`config.mk`:
```
export PLATFORM = asap7
export DESIGN_NAME = counter
export DESIGN_NICKNAME = d
export VERILOG_FILES = /design/src/rtl/counter.sv
export SDC_FILE = /design/constraint.sdc
export NUM_CORES = 1
export LEC_CHECK = 0
export BUFFER_PORTS_ARGS = -buffer_cell BUFx3_ASAP7_75t_R
export CORE_ASPECT_RATIO = 1.75
export CORE_UTILIZATION = 54
export CORNER = TC
export CTS_CLUSTER_DIAMETER = 30
export DETAILED_ROUTE_END_ITERATION = 7
export PLACE_DENSITY_LB_ADDON = 0.25
export SLEW_MARGIN = 20
export SYNTH_ARGS = -nofsm -noshare
export SYNTH_HDL_FRONTEND = slang
export SYNTH_SLANG_ARGS = --single-unit
```
`constraint.sdc`:
```
# times in ps, capacitances in fF
create_clock -name clk -period 320 [get_ports clk]
set_input_delay 80 -clock clk [delete_from_list [all_inputs] [get_ports clk]]
set_output_delay 80 -clock clk [all_outputs]
set_load 1 [all_outputs]
```
`src/rtl/counter.sv`:
```
// Stage sequencer for the multi-cycle control unit: 0 idle, then 1..NUM_STAGES.
// Optional hold input enabled by defining COUNTER_STALL_EN.
module counter #(
    parameter int NUM_STAGES = 5,
    parameter int WIDTH      = 3,
    parameter int ICNT_W     = 32
) (
    input  logic              clk,
    input  logic              reset,
`ifdef COUNTER_STALL_EN
    input  logic              stall,
`endif
    output logic [WIDTH-1:0]  out,
    output logic [NUM_STAGES:0] onehot_o,
    output logic              last_o,
    output logic [ICNT_W-1:0] icount_o
);

    localparam logic [WIDTH-1:0] LAST = WIDTH'(NUM_STAGES);
    localparam logic [WIDTH-1:0] ONE  = WIDTH'(1);

    logic [WIDTH-1:0]  out_q = '0;
    logic [WIDTH-1:0]  out_d;
    logic [ICNT_W-1:0] icnt_q = '0;
    logic [ICNT_W-1:0] icnt_d;
    logic              hold;

`ifdef COUNTER_STALL_EN
    assign hold = stall;
`else
    assign hold = 1'b0;
`endif

    // Idle and unreachable codes both restart at stage 1 without counting.
    always_comb begin
        out_d  = out_q;
        icnt_d = icnt_q;
        if (!hold) begin
            unique case (1'b1)
                (out_q == LAST): begin
                    out_d  = ONE;
                    icnt_d = icnt_q + ICNT_W'(1);
                end
                (out_q == '0 || out_q > LAST): begin
                    out_d = ONE;
                end
                (out_q != '0 && out_q < LAST): begin
                    out_d = out_q + ONE;
                end
            endcase
        end
    end

    always_ff @(posedge clk) begin
        if (reset) begin
            out_q  <= '0;
            icnt_q <= '0;
        end else begin
            out_q  <= out_d;
            icnt_q <= icnt_d;
        end
    end

    always_comb begin
        onehot_o = '0;
        for (int k = 0; k <= NUM_STAGES; k++) begin
            onehot_o[k] = (out_q == k[WIDTH-1:0]);
        end
    end

    assign out      = out_q;
    assign last_o   = (out_q == LAST);
    assign icount_o = icnt_q;

endmodule

```
==> results of run 1 <==
## power by group
part           internal (mW)  switching, mW
logic                0.00663        0.00624
clock network         0.0350         0.0419
registers              0.129       0.000546
## cell families (layout without fill, tap and decap cells)
kind of cell / Yosys count / after routing / share of synthesized area [%]
compound gates: 13 / 13 / 5.79
buf+inv: 43 / 105 / 8.37
xor+xnor: 18 / 18 / 11.6
flops: 35 / 35 / 40.1
simple gates: 91 / 91 / 34.1
## critical path, delay by kind of cell (launching register included)
family        cells  cell delay (ps)
flops             1               62
xor+xnor          1               16
simple gates      4              190
buf+inv           1               31
## state kept, by name, indices dropped and copies added (netlist names)
name,flops
icount_o,32
out,3
## cell type report
class                           count  area (um2)  area share [%]
Clock buffer                        8       0.714            2.18
Inverter                           37        1.62            4.93
Multi-Input combinational cell    122        13.1            39.9
Sequential cell                    35        10.2            31.1
Tap cell                           66        1.92            5.87
Timing Repair Buffer               60        5.25            16.0
## metal layers
layer  vias to the layer above  part of all wire [%]  routed length [um]
M5                           0                   4.4                  20
M3                          79                    53                 243
M4                          28                   7.5                  34
M1                         779                     -                   -
M7                           -                     0                   0
M2                         962                    35                 157
M6                           0                     0                   0
## repair_timing
item	CTS	global route
endpoints found under the setup margin	0	3
hold buffers	0	0
setup buffers	0	4
## metrics by stage
stage          cell area, um2  hold slack, ps  instances  power [mW]  setup slack (ps)
2_1_floorplan            25.4            67.4        200       0.143              18.4
3_3_place_gp             31.7            70.4        316       0.148              5.92
3_5_place_dp             31.7            71.1        316       0.148              3.68
4_1_cts                  32.5            66.3        324       0.220              2.51
5_1_grt                  32.8            68.8        328       0.225              3.31
6_report                 32.8            65.8        328       0.220              8.71
## worst paths after layout
kind,startpoint,endpoint,slack [ps],depth (start not counted)
min,icount_o[30]$_SDFFE_PP0P_,icount_o[31]$_SDFFE_PP0P_,66,2
min reg2reg,icount_o[30]$_SDFFE_PP0P_,icount_o[31]$_SDFFE_PP0P_,66,2
max reg2reg,icount_o[7]$_SDFFE_PP0P_,icount_o[18]$_SDFFE_PP0P_,9,6
max,icount_o[7]$_SDFFE_PP0P_,icount_o[18]$_SDFFE_PP0P_,9,6
## synth_stat cells (all sizes together)
master	n
OAI21	9
DFFHQN	35
BUF	6
NAND2	5
OR3	18
OR5	5
INV	37
OA211	1
AND2	18
XNOR2	18
OR2	6
OR4	21
OA21	3
AND3	18
==> out/results.ini, run 1 <==
[sta]
finalCritPeriodShare_pct=97.3
hold_viol=0
rsz0062_at_grt=no
post-route-min-period_ps=311
setup_viol_count_final=0
worst_slew_margin_rel_pct=70.7
finClkSkew_ps=5.35
max_slew.worst_pin.slew_ps=93.8
final-max-slew-violation-count=0
fin_tns_setup_ps=0
clock.fmax_ghz=3.21

[floorplan]
row_count=33
initial_core_util_pct=55.6
fp.dieW_um=7.19
chipHeight_um=11.1
placeableCoreArea_um2=45.7
die-area_um2=79.6
io_pins=44

[synthesis]
synth_top_area_cell=DFFHQNx1
syn-mean-instance-area_um2=0.127
syn-num-nets=202
post_synth_inst_count=200
synthDominantCellAreaShare_pct=40.1
netlist_area_um2=25.4
ys_seq_area_share_pct=40.1
ys_top_cells_by_area=DFFHQNx1 (40%), OR4x1 (8.4%), XNOR2x2 (8.2%)
yosys_warnings=1
synth.lib_cells_used.distinct=18
ys_ff_latch=35

[final_layout]
area_growth_syn_to_layout_pct=29.0
diodes=0
final_nets=263
drive_above_1_share_pct=42.0
post-route-util_pct=71.8
leading_cell_type_in_the_layout_fill_and_taps_excluded=BUFx3
n_fill_cell=256
most_frequent_cells_in_the_layout=BUFx3 (60), INVx1 (37), DFFHQNx1 (35), OR4x1 (21)

[detailed_routing]
iteration_0_drc_count_of_the_detailed_router=12
drcViolationCount=0
detail-route-antenna-nets=0
final_wl_um=455
viasPerCell=5.63
wl_per_cell_um=1.39
route.vias.total=1848
drt_pass1_iterations=2

[clocking]
clkSlewWorstSetupHoldPaths_ps=33
postCtsResizedCells=0
root_buffer=BUFx2
cts_tree=done
cts-root-to-sink-buffers=2
htreeDepth=2
cts-buffers-inserted=5
worst_skew_pair.late_latency_ps=53
clock_sink_count=35

[grt]
first_global_vias=1807
track_usage_pct=7.33
gr-usage-m2_pct=13.4
grt_pass1_wl_um=756
grt_overflow=0
gr-max-usage-layer=M3
grt_start_max_net_pins=36
grt_util_m4_pct=3.42
grt_util_m3_pct=15.5

[flow_run]
max-cap-violations=0

[hold_path]
hold_class=register to register

[outcome]
status=finished clean

[critical_path]
crit_path_cell_trace=OR4x1 > OR5x2 > BUFx3 > OR4x1 > XNOR2x1 > AND2x4
cp.required_ps=361
worstSetupStartpointType=register
critical_path_peak_fanout=13
worst-endpoint-arrival_ps=352
end_kind=register
timing.critical_path.slowest_cell_delay_ps=78
crit_path_frequent_cell=OR4x1
critical_path.slowest_cell=OR5x2
critPathKind=register to register

[placed_design]
hpwl_um=348
globalplace.congestion=0.539
io_buffer_count=43

[pwr]
p_per_area_nw_per_um2=6700
p_leak_nw=36.5
ir_drop_v=0.00572

Note: power is estimated with default switching activity, not from simulation.
==> run 2, diff against run 1 <==
--- a/config.mk
+++ b/config.mk
@@ -12,6 +12,7 @@
 export CTS_CLUSTER_DIAMETER = 30
 export DETAILED_ROUTE_END_ITERATION = 7
 export PLACE_DENSITY_LB_ADDON = 0.25
+export RECOVER_POWER = 25
 export SLEW_MARGIN = 20
 export SYNTH_ARGS = -nofsm -noshare
 export SYNTH_HDL_FRONTEND = slang
==> run 2 against run 1 <==
Net effect:
- clock-buffer cell count stayed put
- critical path depth stayed put
- flip-flop and latch count stayed put
- register-to-register slack hardly changed
- final cell count stayed put
- routed wire length is 0.22% higher
- largest cell class unchanged
==> out/results.ini, run 2 (synthesis gave the netlist of run 1 again) <==
[sta]
fin_tns_setup_ps=0
post-route-min-period_ps=312
setup_viol_count_final=0
finClkSkew_ps=5.41
max_slew.worst_pin.slew_ps=132
rsz0062_at_grt=no
final-max-slew-violation-count=0
hold_ws_ps=65.8
worst_slew_margin_rel_pct=58.6
finalCritPeriodShare_pct=97.5
clock.fmax_ghz=3.20
hold_viol=0

[final_layout]
multiInputGateArea_um2=13.1
final_nets=263
area_growth_syn_to_layout_pct=28.3
number_of_flip_flops_in_the_largest_register=32
seq_area_um2=10.2
diodes=0
leading_cell_type_in_the_layout_fill_and_taps_excluded=BUFx3
n_fill_cell=266
most_frequent_cells_in_the_layout=BUFx3 (48), INVx1 (37), DFFHQNx1 (35), OR4x1 (21), BUFx2 (19)
drive_above_1_share_pct=42.0

[critical_path]
critPathKind=register to register
cp.required_ps=361
worstSetupStartpointType=register
worst-endpoint-arrival_ps=353
reg2reg_slack_ps=8
end_kind=register
critical_path_peak_fanout=13

[grt]
grt_pass1_wl_um=756
first_global_vias=1807
grt_start_max_net_pins=36
track_usage_pct=7.33
grt_overflow=0

[pwr]
combPwrFrac_pct=5.7
power.switching_fraction_pct=22.2
power.internal_uw=171
clock_power_share_pct=35.0
p_leak_nw=35.8
p_per_area_nw_per_um2=6720
p_switching_uw=48.6
ir_drop_v=0.00572
share_seq_of_total_power_pct=59.2

[floorplan]
fp.dieW_um=7.19
io_pins=44
initial_core_util_pct=55.6
row_count=33
placeableCoreArea_um2=45.7
die-area_um2=79.6
chipHeight_um=11.1

[clocking]
post-cts-setup-buffer-count=0
clkSlewWorstSetupHoldPaths_ps=33
cts-buffers-inserted=5
cts_tree=done
cts-root-to-sink-buffers=2
root_buffer=BUFx2
cts-hold-fix-buffers=0
worst_skew_pair.late_latency_ps=52
clock_sink_count=35
postCtsResizedCells=0
htreeDepth=2

[detailed_routing]
dr_wl_m4_um=34
viasPerCell=5.67
route.vias.total=1859
drcViolationCount=0
final_wl_um=456
wl_m3_um=245
iteration_0_drc_count_of_the_detailed_router=28
detail-route-antenna-nets=0
m2_length_um=157
wl_per_cell_um=1.39
drt_pass1_iterations=2
topRoutingLayerUsed=M5

[outcome]
status=finished clean

[hold_path]
hold_class=register to register

[placed_design]
io_buffer_count=43
globalplace.congestion=0.539
hpwl_um=348

[flow_run]
max-cap-violations=0

## run 2: cell types whose count changed in the layout (fill, tap and decap cells not counted)
| cell | previous run | this run |
|---|---|---|
| BUFx2 | 7 | 19 |
| BUFx3 | 60 | 48 |
## run 2: layer usage
| layer | track usage [%] | vias up |
|---|---|---|
| M7 | 0 | - |
| M6 | 0 | 0 |
| M5 | 3.28 | 0 |
| M4 | 3.42 | 26 |
| M3 | 15.5 | 84 |
| M2 | 13.4 | 971 |
| M1 | - | 778 |
## run 2: critical path, stage by stage, from the launching register on
cell and delay [ps]:
DFFHQNx1 62, OR4x1 50, OR5x2 79, BUFx3 31
OR4x1 42, XNOR2x1 15, AND2x4 21
## run 2: final timing paths
check	startpoint	end	depth (start not counted)
setup / recovery	icount_o[7]$_SDFFE_PP0P_	icount_o[18]$_SDFFE_PP0P_	6
hold / removal	icount_o[30]$_SDFFE_PP0P_	icount_o[31]$_SDFFE_PP0P_	2
setup reg to reg	icount_o[7]$_SDFFE_PP0P_	icount_o[18]$_SDFFE_PP0P_	6
hold reg to reg	icount_o[30]$_SDFFE_PP0P_	icount_o[31]$_SDFFE_PP0P_	2
## run 2: per-stage QoR
stage               std cells  setup slack (ps)  cell area (um2)  total power, mW  util [%]
floorplan                 200              18.4             25.4            0.143         -
finish                    328              7.96             32.6            0.219      71.4
CTS                       324              2.51             32.5            0.220      71.0
global route              328              2.51             32.6            0.225      71.4
global placement          316              5.92             31.7            0.148      69.4
detailed placement        316              3.68             31.7            0.148      69.4
## run 2: layout make-up
cell class                      instances  area share, %
Clock buffer                            8           2.19
Sequential cell                        35           31.3
Inverter                               37           4.96
Multi-Input combinational cell        122           40.1
Timing Repair Buffer                   60           15.5
Tap cell                               66           5.90
## run 2: power groups by stage
stage | clock (mW) | sequential [mW] | combinational (mW)
after floorplan | 0 | 0.136 | 0.00635
after global placement | 0 | 0.136 | 0.0123
after detailed placement | 0 | 0.136 | 0.0124
after CTS | 0.0775 | 0.130 | 0.0124
after global routing | 0.0815 | 0.130 | 0.0132
final | 0.0768 | 0.130 | 0.0126
